==> config.mk <==
export PLATFORM = ihp-sg13g2
export DESIGN_NAME = coil_switch_core
export DESIGN_NICKNAME = d
export VERILOG_FILES = /design/src/rtl/coil_switch_core_pkg.sv /design/src/rtl/coil_switch_core_sync_edge.sv /design/src/rtl/coil_switch_core.sv
export SDC_FILE = /design/constraint.sdc
export NUM_CORES = 1
export LEC_CHECK = 0
export BUFFER_PORTS_ARGS = -buffer_cell sg13g2_buf_2
export CORE_MARGIN = 35
export CORE_UTILIZATION = 33
export DETAILED_ROUTE_END_ITERATION = 7
export GPL_ROUTABILITY_DRIVEN = 1
export PLACE_DENSITY = 0.49
export REMOVE_ABC_BUFFERS = 1
export SLEW_MARGIN = 20
export SYNTH_ARGS = -nofsm -noshare
export SYNTH_HDL_FRONTEND = slang
export SYNTH_SLANG_ARGS = --single-unit
==> constraint.sdc <==
create_clock -name I_clk -period 2.8 [get_ports I_clk]
set_clock_uncertainty 0.15 [all_clocks]
set_input_delay 0.14 -clock I_clk [delete_from_list [all_inputs] [get_ports I_clk]]
set_output_delay 0.14 -clock I_clk [all_outputs]
set_load 0.02 [all_outputs]
==> src/rtl/coil_switch_core_pkg.sv <==
// rtl/coil_switch_core_pkg.sv - shared CREG/EFLG bit indices and sequencer state codes
// Imported by coil_switch_core and its synchronizer sub-module.
package coil_switch_core_pkg;

    // CREG bit positions
    localparam int CREG_ARM       = 0;
    localparam int CREG_SRC       = 1;
    localparam int CREG_SOFT_FIRE = 2;
    localparam int CREG_CLR_FLG   = 3;

    // EFLG bit positions; [1:0] are live status, [7:2] are sticky
    localparam int EFLG_ARMED  = 0;
    localparam int EFLG_BUSY   = 1;
    localparam int EFLG_DONE   = 2;
    localparam int EFLG_LIMIT  = 3;
    localparam int EFLG_OCP    = 4;
    localparam int EFLG_RETRIG = 5;
    localparam int EFLG_ZLMT   = 6;
    localparam int EFLG_ABORT  = 7;

    typedef enum logic [2:0] {
        ST_IDLE  = 3'd0,
        ST_ARMED = 3'd1,
        ST_DELAY = 3'd2,
        ST_FIRE  = 3'd3,
        ST_DONE  = 3'd4
    } state_t;

endpackage

==> src/rtl/coil_switch_core_sync_edge.sv <==
// rtl/coil_switch_core_sync_edge.sv - SYNC-stage synchronizer with optional registered rise detect
// Ports: clk, rst_n (async active-low), d (asynchronous input),
//        q (synchronized level when RISE=0, one-clock registered rising-edge pulse when RISE=1).
module coil_switch_core_sync_edge #(
    parameter int SYNC = 2,
    parameter bit RISE = 1'b1
) (
    input  logic clk,
    input  logic rst_n,
    input  logic d,
    output logic q
);

    logic [SYNC-1:0] sync_q;
    logic            level;

    always_ff @(posedge clk or negedge rst_n) begin
        if (!rst_n) begin
            sync_q <= '0;
        end else begin
            sync_q <= {sync_q[SYNC-2:0], d};
        end
    end

    assign level = sync_q[SYNC-1];

    generate
        if (RISE) begin : g_rise
            logic prev_q;
            logic rise_q;
            // Registered edge: the pulse appears one clock after the synchronized level rises.
            always_ff @(posedge clk or negedge rst_n) begin
                if (!rst_n) begin
                    prev_q <= 1'b0;
                    rise_q <= 1'b0;
                end else begin
                    prev_q <= level;
                    rise_q <= level & ~prev_q;
                end
            end
            assign q = rise_q;
        end else begin : g_level
            assign q = level;
        end
    endgenerate

endmodule

==> src/rtl/coil_switch_core.sv <==
// rtl/coil_switch_core.sv - coil shot sequencer: armed trigger, delay, bounded gate pulse, flags
// Ports: I_clk, I_rst_n (async active-low), I_creg (ARM/SRC/SOFT_FIRE/CLR_FLG),
//        I_dly/I_lmt (delay and gate limit, clocks), I_sensor/I_ocp (asynchronous),
//        O_gate (registered coil drive), O_eflg (status/sticky flags), O_acc (gate-on clocks).
module coil_switch_core
    import coil_switch_core_pkg::*;
#(
    parameter int W    = 24,
    parameter int SYNC = 2
) (
    input  logic         I_clk,
    input  logic         I_rst_n,
    input  logic [7:0]   I_creg,
    input  logic [W-1:0] I_dly,
    input  logic [W-1:0] I_lmt,
    input  logic         I_sensor,
    input  logic         I_ocp,
    output logic         O_gate,
    output logic [7:0]   O_eflg,
    output logic [W-1:0] O_acc
);

    state_t       state_q;
    logic [W-1:0] dly_q;
    logic [W-1:0] lmt_q;
    logic [W-1:0] cnt_q;
    logic [7:2]   flg_q;
    logic [7:2]   flg_set;

    logic sensor_rise;
    logic ocp_lvl;
    logic soft_prev_q;
    logic soft_rise_q;
    logic trig;
    logic arm;
    logic clr;
    logic busy;
    logic acc_last;
    logic [W-1:0] acc_inc;
    logic unused_creg_rsvd;

    coil_switch_core_sync_edge #(.SYNC(SYNC), .RISE(1'b1)) u_sensor_sync (
        .clk   (I_clk),
        .rst_n (I_rst_n),
        .d     (I_sensor),
        .q     (sensor_rise)
    );

    coil_switch_core_sync_edge #(.SYNC(SYNC), .RISE(1'b0)) u_ocp_sync (
        .clk   (I_clk),
        .rst_n (I_rst_n),
        .d     (I_ocp),
        .q     (ocp_lvl)
    );

    // Soft fire is already synchronous; only the registered edge detect is needed.
    always_ff @(posedge I_clk or negedge I_rst_n) begin
        if (!I_rst_n) begin
            soft_prev_q <= 1'b0;
            soft_rise_q <= 1'b0;
        end else begin
            soft_prev_q <= I_creg[CREG_SOFT_FIRE];
            soft_rise_q <= I_creg[CREG_SOFT_FIRE] & ~soft_prev_q;
        end
    end

    assign arm              = I_creg[CREG_ARM];
    assign clr              = I_creg[CREG_CLR_FLG];
    assign trig             = I_creg[CREG_SRC] ? soft_rise_q : sensor_rise;
    assign busy             = (state_q == ST_DELAY) || (state_q == ST_FIRE);
    assign acc_inc          = (&O_acc) ? O_acc : O_acc + W'(1);
    assign acc_last         = (O_acc == lmt_q - W'(1));
    assign unused_creg_rsvd = ^I_creg[7:4];

    // FSM and counters; OCP outranks disarm, which outranks trigger/count.
    always_ff @(posedge I_clk or negedge I_rst_n) begin
        if (!I_rst_n) begin
            state_q <= ST_IDLE;
            O_gate  <= 1'b0;
            O_acc   <= '0;
            cnt_q   <= '0;
            dly_q   <= '0;
            lmt_q   <= '0;
        end else begin
            case (state_q)
                ST_IDLE: begin
                    O_gate <= 1'b0;
                    if (arm) state_q <= ST_ARMED;
                end
                ST_ARMED: begin
                    if (!arm) begin
                        state_q <= ST_IDLE;
                    end else if (trig) begin
                        // Snapshot so register writes during the shot have no effect.
                        dly_q <= I_dly;
                        lmt_q <= I_lmt;
                        O_acc <= '0;
                        cnt_q <= '0;
                        if (I_lmt == '0) begin
                            state_q <= ST_DONE;
                        end else if (I_dly == '0) begin
                            state_q <= ST_FIRE;
                            O_gate  <= 1'b1;
                        end else begin
                            state_q <= ST_DELAY;
                        end
                    end
                end
                ST_DELAY: begin
                    if (ocp_lvl) begin
                        state_q <= ST_DONE;
                    end else if (!arm) begin
                        state_q <= ST_IDLE;
                    end else if (cnt_q == dly_q - W'(1)) begin
                        state_q <= ST_FIRE;
                        O_gate  <= 1'b1;
                    end else begin
                        cnt_q <= cnt_q + W'(1);
                    end
                end
                ST_FIRE: begin
                    // Every clock the gate was high counts, including the terminating one.
                    O_acc <= acc_inc;
                    if (ocp_lvl) begin
                        O_gate  <= 1'b0;
                        state_q <= ST_DONE;
                    end else if (!arm) begin
                        O_gate  <= 1'b0;
                        state_q <= ST_IDLE;
                    end else if (acc_last) begin
                        O_gate  <= 1'b0;
                        state_q <= ST_DONE;
                    end
                end
                ST_DONE: begin
                    O_gate <= 1'b0;
                    if (!arm) state_q <= ST_IDLE;
                end
                default: begin
                    O_gate  <= 1'b0;
                    state_q <= ST_IDLE;
                end
            endcase
        end
    end

    always_comb begin
        flg_set              = '0;
        flg_set[EFLG_DONE]   = (state_q == ST_DONE);
        flg_set[EFLG_LIMIT]  = (state_q == ST_FIRE) && !ocp_lvl && arm && acc_last;
        flg_set[EFLG_OCP]    = ocp_lvl;
        flg_set[EFLG_RETRIG] = trig && (busy || (state_q == ST_DONE));
        flg_set[EFLG_ZLMT]   = (state_q == ST_ARMED) && arm && trig && (I_lmt == '0);
        flg_set[EFLG_ABORT]  = busy && !ocp_lvl && !arm;
    end

    // Sticky flags: CLR_FLG is a level clear, and a set in the same clock wins.
    always_ff @(posedge I_clk or negedge I_rst_n) begin
        if (!I_rst_n) begin
            flg_q <= '0;
        end else begin
            flg_q <= (flg_q & ~{6{clr}}) | flg_set;
        end
    end

    assign O_eflg = {flg_q, busy, (state_q == ST_ARMED)};

endmodule

==> ihp-sg13g2_excerpts/config.mk <==
# Some lines of ihp-sg13g2/config.mk
# A value set with ?= is a default, which the design's own settings replace.
export DONT_USE_CELLS += \
sg13g2_lgcp_1 \
sg13g2_sighold \
sg13g2_slgcp_1 \
sg13g2_dfrbp_2
export MIN_ROUTING_LAYER    ?= Metal2
export MAX_ROUTING_LAYER    ?= Metal5
==> ihp-sg13g2_excerpts/tech.lef <==
# Some lines of ihp-sg13g2/lef/sg13g2_tech.lef
LAYER Metal1
  TYPE ROUTING ;
  DIRECTION HORIZONTAL ;
  PITCH 0.42 ;
  WIDTH 0.16 ;
END Metal1
LAYER Metal2
  TYPE ROUTING ;
  DIRECTION VERTICAL ;
  PITCH 0.48 ;
  WIDTH 0.20 ;
END Metal2
LAYER Metal3
  TYPE ROUTING ;
  DIRECTION HORIZONTAL ;
  PITCH 0.42 ;
  WIDTH 0.20 ;
END Metal3
LAYER Metal4
  TYPE ROUTING ;
  DIRECTION VERTICAL ;
  PITCH 0.48 ;
  WIDTH 0.20 ;
END Metal4
LAYER Metal5
  TYPE ROUTING ;
  DIRECTION HORIZONTAL ;
  PITCH 0.42 ;
  WIDTH 0.20 ;
END Metal5
# Some lines of ihp-sg13g2/lef/sg13g2_stdcell.lef
SITE CoreSite
  CLASS CORE ;
  SIZE 0.48 BY 3.78 ;
END CoreSite
==> ihp-sg13g2_excerpts/setRC.tcl <==
# Some lines of ihp-sg13g2/setRC.tcl
# kohm/um and pF/um, for estimates until the routed wires are extracted.
set_layer_rc -layer Metal2 -resistance 2.53519E-03 -capacitance 1.69121E-04
set_layer_rc -layer Metal3 -resistance 1.54329E-03 -capacitance 1.82832E-04
set_layer_rc -layer Metal4 -resistance 6.31424E-04 -capacitance 1.66454E-04
set_layer_rc -layer Metal5 -resistance 6.84051E-04 -capacitance 8.57431E-05
set_wire_rc -signal -resistance 2.07259E-03 -capacitance 1.73072E-04
set_wire_rc -clock -resistance 2.48603E-03 -capacitance 1.44812E-04
==> ihp-sg13g2_excerpts/cells.lib <==
/* Excerpt of the cell library that the flow read, with its values unchanged. Cells: for some kinds
   of gate, the type with the most total area after synthesis of run 1. Some cells of the worst
   setup path after layout of run 1 are included. Delay tables are given for some arcs of that path,
   cut to the rows and columns near its slews and loads. Where several tables fit an arc's edges,
   the slowest sets its delay; tables that set no delay on this path are left out. Other cells,
   attributes and tables are omitted. */
/* ihp-sg13g2/lib/sg13g2_stdcell_typ_1p20V_25C.lib */
library (sg13g2_stdcell_typ_1p20V_25C) {
  delay_model : table_lookup;
  capacitive_load_unit (1,pf);
  leakage_power_unit : "1pW";
  time_unit : "1ns";
  voltage_unit : "1V";
  nom_temperature : 25;
  nom_voltage : 1.2;
  operating_conditions (sg13g2_stdcell_typ_1p20V_25C) {
    process : 1;
    temperature : 25;
    voltage : 1.2;
  }
  lu_table_template (TIMING_DELAY_7x7ds1) {
    variable_1 : input_net_transition;
    variable_2 : total_output_net_capacitance;
  }
  cell (sg13g2_a22oi_1) {
    area : 10.8486;
    pin (Y) {
      direction : "output";
      function : "!((A1*A2)+(B1*B2))";
      max_capacitance : 0.3;
      timing () {
        related_pin : "A2";
        timing_sense : negative_unate;
        timing_type : combinational;
        when : "(A1 * B1)";
        cell_fall (TIMING_DELAY_7x7ds1) {
          index_1 ("0.0186, 0.0966");
          index_2 ("0.001, 0.0234");
          values ( \
            "0.0483823, 0.143352", \
            "0.0785711, 0.180684" \
          );
        }
      }
    }
    pin (A1) {
      direction : "input";
      capacitance : 0.00310361;
    }
    pin (A2) {
      direction : "input";
      capacitance : 0.00309569;
    }
    pin (B1) {
      direction : "input";
      capacitance : 0.00303787;
    }
    pin (B2) {
      direction : "input";
      capacitance : 0.00301539;
    }
  }
  cell (sg13g2_and3_1) {
    area : 12.7008;
    pin (X) {
      direction : "output";
      function : "(A*B*C)";
      max_capacitance : 0.3;
      timing () {
        related_pin : "B";
        timing_sense : positive_unate;
        timing_type : combinational;
        cell_rise (TIMING_DELAY_7x7ds1) {
          index_1 ("0.174, 0.3294, 0.6408");
          index_2 ("0.039, 0.0648");
          values ( \
            "0.27465, 0.346648", \
            "0.311633, 0.383739", \
            "0.367178, 0.438386" \
          );
        }
      }
    }
    pin (A) {
      direction : "input";
      capacitance : 0.00253572;
    }
    pin (B) {
      direction : "input";
      capacitance : 0.00251441;
    }
    pin (C) {
      direction : "input";
      capacitance : 0.00252248;
    }
  }
  cell (sg13g2_buf_1) {
    area : 7.2576;
    cell_leakage_power : 110.317;
    pin (X) {
      direction : "output";
      function : "A";
      max_capacitance : 0.3;
    }
    pin (A) {
      direction : "input";
      capacitance : 0.00226339;
    }
  }
  cell (sg13g2_dfrbpq_1) {
    area : 48.9888;
    cell_leakage_power : 510.516;
    pin (Q) {
      direction : "output";
      function : "IQ";
      max_capacitance : 0.3;
      timing () {
        related_pin : "CLK";
        timing_sense : non_unate;
        timing_type : rising_edge;
        cell_fall (TIMING_DELAY_7x7ds1) {
          index_1 ("0.0186, 0.0966");
          index_2 ("0.0234, 0.039, 0.0648");
          values ( \
            "0.209118, 0.243731, 0.300859", \
            "0.246853, 0.281603, 0.338701" \
          );
        }
      }
    }
    pin (CLK) {
      direction : "input";
      capacitance : 0.00276968;
    }
    pin (D) {
      direction : "input";
      capacitance : 0.00141962;
    }
    pin (RESET_B) {
      direction : "input";
      capacitance : 0.00508666;
    }
    ff (IQ,IQN) {
      clear : "RESET_B'";
      clocked_on : "CLK";
      next_state : "D";
    }
  }
  cell (sg13g2_mux2_1) {
    area : 18.144;
    cell_leakage_power : 246.339;
    pin (X) {
      direction : "output";
      function : "(!S*A0)+(S*A1)";
      max_capacitance : 0.3;
      timing () {
        related_pin : "S";
        timing_sense : positive_unate;
        timing_type : combinational;
        when : "(!A0 * A1)";
        cell_rise (TIMING_DELAY_7x7ds1) {
          index_1 ("0.174, 0.3294");
          index_2 ("0.001, 0.0234");
          values ( \
            "0.136715, 0.207691", \
            "0.171314, 0.244714" \
          );
        }
      }
    }
    pin (A0) {
      direction : "input";
      capacitance : 0.00278055;
    }
    pin (A1) {
      direction : "input";
      capacitance : 0.00288461;
    }
    pin (S) {
      direction : "input";
      capacitance : 0.00505031;
    }
  }
  cell (sg13g2_nor4_2) {
    area : 21.7728;
    pin (Y) {
      direction : "output";
      function : "!(A+B+C+D)";
      max_capacitance : 0.6;
      timing () {
        related_pin : "A";
        timing_sense : negative_unate;
        timing_type : combinational;
        cell_rise (TIMING_DELAY_7x7ds1) {
          index_1 ("0.0966, 0.174");
          index_2 ("0.001, 0.0468");
          values ( \
            "0.13666, 0.41212", \
            "0.153314, 0.431654" \
          );
        }
      }
    }
    pin (A) {
      direction : "input";
      capacitance : 0.00575888;
    }
    pin (B) {
      direction : "input";
      capacitance : 0.00571716;
    }
    pin (C) {
      direction : "input";
      capacitance : 0.00567206;
    }
    pin (D) {
      direction : "input";
      capacitance : 0.00553397;
    }
  }
  cell (sg13g2_o21ai_1) {
    area : 9.072;
    cell_leakage_power : 126.64;
    pin (Y) {
      direction : "output";
      function : "!((A1+A2)*B1)";
      max_capacitance : 0.3;
      timing () {
        related_pin : "A1";
        timing_sense : negative_unate;
        timing_type : combinational;
        cell_fall (TIMING_DELAY_7x7ds1) {
          index_1 ("0.174, 0.3294, 0.6408");
          index_2 ("0.001, 0.0234");
          values ( \
            "0.089886, 0.206298", \
            "0.11147, 0.254549", \
            "0.137592, 0.328458" \
          );
        }
      }
    }
    pin (A1) {
      direction : "input";
      capacitance : 0.00337155;
    }
    pin (A2) {
      direction : "input";
      capacitance : 0.0033406;
    }
    pin (B1) {
      direction : "input";
      capacitance : 0.00320963;
    }
  }
  cell (sg13g2_or4_1) {
    area : 14.5152;
    pin (X) {
      direction : "output";
      function : "(A+B+C+D)";
      max_capacitance : 0.3;
      timing () {
        related_pin : "B";
        timing_sense : positive_unate;
        timing_type : combinational;
        cell_fall (TIMING_DELAY_7x7ds1) {
          index_1 ("0.0186, 0.0966");
          index_2 ("0.001, 0.0234, 0.039");
          values ( \
            "0.181325, 0.268258, 0.309495", \
            "0.207851, 0.294941, 0.336359" \
          );
        }
      }
    }
    pin (A) {
      direction : "input";
      capacitance : 0.00258785;
    }
    pin (B) {
      direction : "input";
      capacitance : 0.00249715;
    }
    pin (C) {
      direction : "input";
      capacitance : 0.00246439;
    }
    pin (D) {
      direction : "input";
      capacitance : 0.00238229;
    }
  }
}
### Yosys cells after proc, flatten, opt, wreduce, memory -nomap -nowiden

Index checks and enable logic that the tools add are counted.
W data, S select, Z words.

| storage, ports and cells | value |
|---|---|
| register bits | 114 |
| output and inout bits | 33 |
| logic and storage cells | 101 |

| cells by class | value |
|---|---|
| add/subtract/negate cells | 4 |
| equality and inequality tests | 20 |
| muxes and demuxes | 33 |
| bitwise operators | 7 |
| reduce and logical (&&, ||, !) cells | 24 |

Operator list:

| operator | count |
|---|---|
| $mux W24 | 6 |
| $pmux W24 S2 | 2 |
| $add A24 B1 Y24 const B | 2 |
| $eq A24 B24 Y1 | 2 |
| $logic_not A24 Y1 | 2 |
| $sub A24 B1 Y24 const B | 2 |
| $mux W3 | 11 |
| $reduce_and A24 Y1 | 1 |
| $ne A2 B2 Y1 const B | 8 |
| $pmux W3 S5 | 1 |
| $mux W1 | 12 |
| $logic_and A1 B1 Y1 | 9 |
| $reduce_and A8 Y1 | 1 |
| $and A6 B6 Y6 | 1 |
| $eq A3 B2 Y1 const B | 2 |
| $ne A2 B1 Y1 const B | 3 |
| $not A6 Y6 | 1 |
| $or A6 B6 Y6 | 1 |
| $reduce_and A6 Y1 | 1 |
| $reduce_and A5 Y1 | 1 |
| $ne A4 B2 Y1 const B | 1 |
| $ne A4 B3 Y1 const B | 1 |
| $reduce_and A4 Y1 | 1 |
| $reduce_bool A2 Y1 | 2 |
| other kinds (10) | 14 |

### Depth between registers and ports, before layout

Gate-level depths: netlist of run 1.

| logic depth | value |
|---|---|
| word-level depth | 6 |
| gate-level depth with buffers | 14 |
| depth with buffers taken out | 9 |

### Hierarchy

From an unflattened synthesis of run 1, not the netlist that was laid out.

| unflattened totals | value |
|---|---|
| cells, all modules | 833 |
| area, all modules | 13097.7 um^2 |

By module, submodules not included:

| module | times used | cells each | area an instance (um^2) |
|---|---|---|---|
| coil_switch_core | 1 | 826 | 12791.0 |
| coil_switch_core_sync_edge at u_sensor_sync | 1 | 5 | 208.7 |
| coil_switch_core_sync_edge at u_ocp_sync | 1 | 2 | 98.0 |

### Worst setup path after synthesis of run 1

OpenSTA, ideal clock, no wires.

| path | value |
|---|---|
| path type | register to register |
| start point | reg dly_q[1] |
| end point | reg cnt_q[5] |
| data arrival time | 1832 ps |
| required time | 2533 ps |
| slack | 700 ps |
| cell stages (with the launch flop) | 14 |
| buffers on the path | 4 |
| period minus slack after synthesis | 2100 ps |
| cells stage by stage | dfrbpq_1 -> buf_4 -> nor4_2 -> and3_1 -> buf_8 -> mux2_1 -> a22oi_1 -> or4_1 -> or4_1 -> buf_2 -> o21ai_1 -> buf_4 -> a21o_1 -> a21o_1 |

| on the way | value |
|---|---|
| longest elaborated chain between the ends | 4 |

Ends and longest elaborated chain:

| what | line | text |
|---|---|---|
| from (decl) | coil_switch_core.sv:24 | `logic [W-1:0] dly_q;` |
| from (signal assigned) | coil_switch_core.sv:95 | `dly_q <= I_dly;` |
| $sub A24 B1 Y24 | coil_switch_core.sv:114 | `end else if (cnt_q == dly_q - W'(1)) begin` |
| $eq A24 B24 Y1 | coil_switch_core.sv:114 |  |
| $ne A2 B2 Y1 (no line) | -- |  |
| $reduce_and A6 Y1 (no line) | -- |  |
| to (signal assigned) | coil_switch_core.sv:118 | `cnt_q <= cnt_q + W'(1);` |
| to (decl) | coil_switch_core.sv:26 | `logic [W-1:0] cnt_q;` |

No other way between the ends.
A chain may end at the register's enable or synchronous reset.

### Worst setup path in the final report of run 1

| path | value |
|---|---|
| start point | reg dly_q[4] |
| end point | reg cnt_q[13] |

Same word-level chain as after synthesis.

### The excerpt's cells in the synthesized netlist of run 1

Cells by type:

| cell type | count | total area (um^2) |
|---|---|---|
| dfrbpq_1 | 114 | 5584.7 |
| mux2_1 | 56 | 1016.1 |
| o21ai_1 | 95 | 861.8 |
| buf_1 | 74 | 537.1 |
| or4_1 | 12 | 174.2 |
| and3_1 | 12 | 152.4 |
| a22oi_1 | 13 | 141.0 |
| nor4_2 | 5 | 108.9 |
| other types (23) | 511 | 4926.1 |
| all cells | 892 | 13502.3 |

### Slew, load and delay along the final worst setup path of run 1

Extracted parasitics: loads include the wires, and delays are computed at the effective capacitance, not at the whole load.

| launch | value |
|---|---|
| path type | register to register |
| clock arrival at the launching flip-flop | 0.3669 ns |

Arc by arc:

| cell type | timing arc | edge in and out | input wire delay (ns) | slew at the input (ns) | load capacitance (pF) | arc delay (ns) |
|---|---|---|---|---|---|---|
| dfrbpq_1 | CLK to Q | rise to fall | 0.0000 | 0.0236 | 0.0357 | 0.2385 |
| nor4_2 | A to Y | fall to rise | 0.0006 | 0.1146 | 0.0248 | 0.2838 |
| and3_1 | B to X | rise to rise | 0.0004 | 0.2603 | 0.0405 | 0.2993 |
| mux2_1 | S to X | rise to rise | 0.0002 | 0.1748 | 0.0042 | 0.1470 |
| a22oi_1 | A2 to Y | rise to fall | 0.0000 | 0.0371 | 0.0108 | 0.0978 |
| or4_1 | B to X | fall to fall | 0.0001 | 0.0895 | 0.0081 | 0.2331 |
| or4_1 | B to X | fall to fall | 0.0001 | 0.0566 | 0.0299 | 0.2979 |
| o21ai_1 | A2 to Y | fall to rise | 0.0008 | 0.1229 | 0.0248 | 0.2732 |
| buf_1 | A to X | rise to rise | 0.0002 | 0.2714 | 0.0477 | 0.2580 |
| o21ai_1 | A1 to Y | rise to fall | 0.0005 | 0.1998 | 0.0046 | 0.1130 |
| o21ai_1 | B1 to Y | fall to rise | 0.0000 | 0.0661 | 0.0022 | 0.0456 |

| at the end point | value |
|---|---|
| data arrival time | 2.6571 ns |
| required time | 2.8831 ns |
| slack | 0.2260 ns |

==> flow_summary.ini, run 1 <==
[yosys]
ys_ff_latch = 114
syn_inst = 892
synth_flop_cell = dfrbpq_1
synth_area_per_cell_um2 = 15.1
yosys.area_share.simple_pct = 28.0
yosysUniqueCellTypes = 31
synth_xor_area_share_pct = 4.73
synth_comb_area_leader = simple AND/OR/NAND/NOR gates
muxShareOfSynthArea_pct = 7.53
synth_compound_area_share_pct = 11.2
seq_area_frac_synth_pct = 41.4
yosysWarnings = 1
syn_area_um2 = 13500

[sta]
fin_crit_ns = 2.57
slew_viol_final = 0
min_period_over_period_pct = 91.9
hold_viol = 0
worst_slew_pin_slew_ns = 0.441
rsz0062_at_grt = false
setup-violations-final = 0
slew_headroom_pct = 82.4
finalSetupTns_ns = 0
setup_slack_ns = 0.226
whs_ns = 0.0408
drv_fanout = 1
fmax_mhz = 388

[routing]
metal2_length_mm = 16.5
vias = 6795
first_pass_iters = 4
post-route-drc-count = 0
routed-wl-metal3_mm = 16.1
post_drt_wl_per_cell_um = 31.0
drt-vias-per-instance = 6.32
ant_nets = 0
drtIter0Drc = 281
wl_mm = 33.4
wl_metal4_um = 733

[setup_path]
startpoint = dly_q[4]
cp.arrival_ns = 2.66
ff2ff_setup_slack_ns = 0.23
critPathCapture = cnt_q[13]
path_max_fanout = 8
regToRegEndpoint = cnt_q[13]
cp-start-kind = flip-flop
critPathKind = reg2reg
required_ns = 2.88
end_kind = flip-flop
reg2reg_depth = 10
rr_startpoint = dly_q[4]

[job]
drv_cap = 0

[floorplan]
taps = 0
row_count = 52
top_level_ports = 93
initial_core_util_pct = 34.0
die-width_um = 272
die_height_um = 272
core_region_area_um2 = 39700
die_area_um2 = 74100

[final_layout]
fillerInstances = 2469
fin_nets = 1124
areaGrowthSynthToFinish_pct = 22.6
diodes = 0
fin_util_pct = 41.7
layout_commonest_cell = dfrbpq_1
final_cell_mix = dfrbpq_1 (114), o21ai_1 (95), buf_2 (90), nor2_1 (71), nand2_1 (67)
drive_gt1_share_pct = 13.8

[global_route]
grt_max_degree = 17
grt_pass1_vias = 7056
antenna_found_initial = 0
grt_pass1_wl_mm = 50.1
grt_overflow_total = 0
grt_usage_pct = 5.95

[outcome]
violations = fanout limit
status = finished, violations left

[placed_design]
preCtsSetupSlack_ns = 0.182
gp_congestion = 0.523
io_buffers = 88
hpwl_mm = 25.7

[clock_tree]
tritoncts = done
clk_latency_ns = 0.37
htree_levels = 5
cts_setup_buffers = 0
cts_buffer_depth = 3
clkTransAtPathRegs_ns = 0.02
cts_sinks = 114
cts_buffers = 49
root_buffer = buf_8

[pwr]
finalPower_mw = 7.50
power_density_nw_per_um2 = 453
ir_drop_mv = 7.37
p_leak_nw = 1550

[worst_hold_path]
hp-class = reg2reg
## synth_stat cells, types with 9 or more instances
cell	count	area, µm²
nor2_1	71	515
nand3_1	32	290
or4_1	12	174
xnor2_1	25	363
nand2_1	67	486
nand4_1	24	261
nand2b_1	24	218
inv_1	36	196
xor2_1	19	276
and3_1	12	152
a21oi_1	22	200
o21ai_1	95	862
buf_1	74	537
a22oi_1	13	141
mux2_1	56	1020
nor4_1	32	348
nand3b_1	16	203
dfrbpq_1	114	5580
and4_1	11	160
nor3_1	24	218
a221oi_1	9	131
a21o_1	14	178
and2_1	27	245
nor2b_1	23	209
## through the flow
stage | cells | cell area (µm²)
floorplan | 800 | 12700
global placement | 958 | 14100
detailed placement | 958 | 14100
CTS | 1076 | 16500
global route | 1076 | 16600
finish | 1076 | 16600
## registers in the layout, indices dropped and copies added, names as in the netlist
register	count
cnt_q	24
soft_rise_q	1
lmt_q	24
O_gate	1
state_q	3
u_sensor_sync.q	1
u_sensor_sync.sync_q	2
dly_q	24
O_acc	24
flg_q	6
soft_prev_q	1
u_ocp_sync.sync_q	2
u_sensor_sync.g_rise.prev_q	1
## power breakdown
part | switching (mW) | total (mW) | internal, mW
logic | 0.980 | 1.91 | 0.934
clock network | 0.697 | 2.40 | 1.71
registers | 0.371 | 3.18 | 2.81
## worst max-delay path: stages (launching register included)
cell and delay, ns:
dfrbpq_1 0.24, nor4_2 0.28, and3_1 0.30, mux2_1 0.15, a22oi_1 0.10, or4_1 0.23, or4_1 0.30, o21ai_1 0.27
buf_1 0.26, o21ai_1 0.11, o21ai_1 0.05
## logic make-up (layout without fill, tap and decap cells)
group	after synthesis	count (layout)
XOR/XNOR	44	44
flip-flops	114	114
buffers and inverters	128	312
AO/OA/AOI/OAI	153	153
multiplexers	56	56
AND/OR/NAND/NOR	397	397
## routing by layer
layer / track usage, % / vias to the layer above / share of wire [%]
Metal1: - / 3553 / -
Metal2: 13.7 / 3146 / 49
Metal3: 10.4 / 96 / 48
Metal4: 0 / 0 / 2.2
Metal5: 0 / - / 0
## repair_timing
action	CTS	global route
resized for setup	0	1
endpoints found under the setup margin	0	10
endpoints found under the hold margin	64	0
hold buffers	55	0
## cell type report
type | count | area [µm²] | share of cell area, %
Sequential cell | 114 | 5580 | 33.7
Multi-Input combinational cell | 650 | 6950 | 42.0
Timing Repair Buffer | 213 | 2240 | 13.5
Clock buffer | 49 | 1500 | 9.09
Clock inverter | 14 | 76.2 | 0.460
Inverter | 36 | 196 | 1.18
## worst min-delay path by stage
stage / from / end / slack [ns] / cells after the start
2_1_floorplan: I_creg[2] / soft_prev_q / 0.02 / 0
3_3_place_gp: u_ocp_sync.sync_q[0] / u_ocp_sync.sync_q[1] / 0.04 / 0
3_5_place_dp: u_ocp_sync.sync_q[0] / u_ocp_sync.sync_q[1] / 0.04 / 0
4_1_cts: u_ocp_sync.sync_q[0] / u_ocp_sync.sync_q[1] / 0.04 / 0
5_1_grt: u_ocp_sync.sync_q[0] / u_ocp_sync.sync_q[1] / 0.04 / 0
6_report: u_ocp_sync.sync_q[0] / u_ocp_sync.sync_q[1] / 0.04 / 0
Power figures use the tool's default switching activity.
==> run 2, diff against run 1 <==
Settings changed: SYNTH_HIERARCHICAL set to 1.
==> flow_summary.ini, run 2 <==
[sta]
hold_viol = 0
fin_crit_ns = 2.55
fmax_mhz = 393
worst_slew_pin_slew_ns = 0.547
slew_viol_final = 0
min_period_over_period_pct = 90.9
rsz0062_at_grt = false
slew_headroom_pct = 78.2
drv_fanout = 1
setup-violations-final = 0

[placed_design]
placed_area_um2 = 13600
io_buffers = 88
gp_congestion = 0.516
hpwl_mm = 23.0

[yosys]
synth_area_leaders = dfrbpq_1 (43%), mux2_1 (8.2%), o21ai_1 (5.4%)
yosysTopAreaCell = dfrbpq_1
synth_top_cell_area_share_pct = 42.6
synth_most_common_cell = dfrbpq_1
yosysWarnings = 5
synth_flop_cell = dfrbpq_1
yosysUniqueCellTypes = 32
seq_area_frac_synth_pct = 42.6
ys_ff_latch = 114
syn_inst = 833
syn_area_um2 = 13100
synth_common_cells = dfrbpq_1 (114), o21ai_1 (78), buf_1 (69)
synth_area_per_cell_um2 = 15.7

[outcome]
status = finished, violations left
violations = fanout limit

[clock_tree]
htree_levels = 5
cts_resized = 0
cts_buffers = 49
clk_latency_ns = 0.37
cts_buffer_depth = 3
root_buffer = buf_8
clkTransAtPathRegs_ns = 0.02
cts_sinks = 114
tritoncts = done

[floorplan]
row_count = 51
die_height_um = 269
die_area_um2 = 72500
top_level_ports = 93
die-width_um = 269
initial_core_util_pct = 34.2
core_region_area_um2 = 38300
taps = 0

[final_layout]
drive_gt1_share_pct = 14.3
fin_nets = 1060
diodes = 0
final_cell_mix = dfrbpq_1 (114), buf_2 (90), o21ai_1 (78), buf_1 (61), mux2_1 (59)
layout_commonest_cell = dfrbpq_1
areaGrowthSynthToFinish_pct = 22.4
fin_area_um2 = 16000

[setup_path]
critPathKind = reg2reg
end_kind = flip-flop
cp.arrival_ns = 2.64
cp-start-kind = flip-flop
required_ns = 2.89
path_max_fanout = 8

[job]
drv_cap = 0

[routing]
first_pass_iters = 7
ant_nets = 0
drtIter0Drc = 312
post_drt_wl_per_cell_um = 29.6
drt-vias-per-instance = 6.31
vias = 6386
post-route-drc-count = 0
wl_mm = 30.0

[global_route]
grt_overflow_total = 0
antenna_found_initial = 0
grt_max_degree = 17
grt_pass1_wl_mm = 45.9
grt_usage_pct = 5.46
grt_pass1_vias = 6671

[pwr]
p_leak_nw = 1500
finalPower_mw = 7.37
ir_drop_mv = 5.84
power_density_nw_per_um2 = 459

[worst_hold_path]
hp-class = reg2reg
## run 2: metrics by stage
stage / util [%] / setup slack (ns) / std cells / setup TNS [ns] / hold WS, ns
final: 41.9 / 0.254 / 1012 / 0 / 0.0448
after global placement: 35.4 / 0.217 / 894 / 0 / 0.0353
after floorplan: - / -0.607 / 743 / -29.07 / 0.0222
after detailed placement: 35.4 / 0.239 / 894 / 0 / 0.0369
after CTS: 41.9 / 0.212 / 1012 / 0 / 0.0453
after global routing: 41.9 / 0.0143 / 1012 / 0 / 0.0443
## run 2: where the power goes
group	internal (mW)	total, mW	switching, mW
Clock	1.71	2.39	0.684
Sequential	2.85	3.27	0.421
Combinational	0.823	1.71	0.883
Total	5.38	7.37	1.99
## run 2: logic make-up after synthesis
| kind of cell | after synthesis | synth area share [%] |
|---|---|---|
| XOR/XNOR | 50 | 5.54 |
| flip-flops | 114 | 42.6 |
| AND/OR/NAND/NOR | 324 | 23.7 |
| AO/OA/AOI/OAI | 160 | 12.1 |
| buffers and inverters | 125 | 7.55 |
| multiplexers | 60 | 8.46 |
## run 2: worst max-delay path, stage by stage (launching register included)
cell and delay (ns):
dfrbpq_1 0.23, or4_1 0.27, or4_1 0.24, buf_1 0.16, nor4_1 0.18, a21o_1 0.12, nand4_1 0.16, or4_1 0.29
o21ai_1 0.28, buf_2 0.21, a21oi_1 0.05, o21ai_1 0.08
## run 2: timing repair
action	4_1_cts	5_1_grt
setup buffers	0	0
hold buffers	55	0
hold endpoints to repair	62	0
## run 2: area by class of cell
| class | instances | area (µm²) |
|---|---|---|
| Fill cell | 2315 | 22300 |
| Sequential cell | 114 | 5580 |
| Clock buffer | 49 | 1500 |
| Clock inverter | 14 | 76.2 |
| Multi-Input combinational cell | 594 | 6520 |
| Inverter | 35 | 191 |
| Timing Repair Buffer | 206 | 2160 |
## run 2: metal layers
metal,global-route usage (%),up-vias,wire [µm]
Metal1,-,3348,-
Metal2,12.7,2950,15300
Metal3,9.35,88,14100
Metal4,0.116,0,522
Metal5,0,-,0
## run 2: path summary, 6_finish.rpt
path,startpoint,to,slack (ns),cells after the start
setup reg to reg,dly_q[4],cnt_q[5],0.25,11
max in group asynchronous,I_rst_n,lmt_q[1],1.58,5
hold / removal,u_ocp_sync/sync_q[0],u_ocp_sync/sync_q[1],0.04,0
min in group asynchronous,I_rst_n,O_gate,0.24,2
hold reg to reg,u_ocp_sync/sync_q[0],u_ocp_sync/sync_q[1],0.04,0
setup / recovery,dly_q[4],cnt_q[5],0.25,11
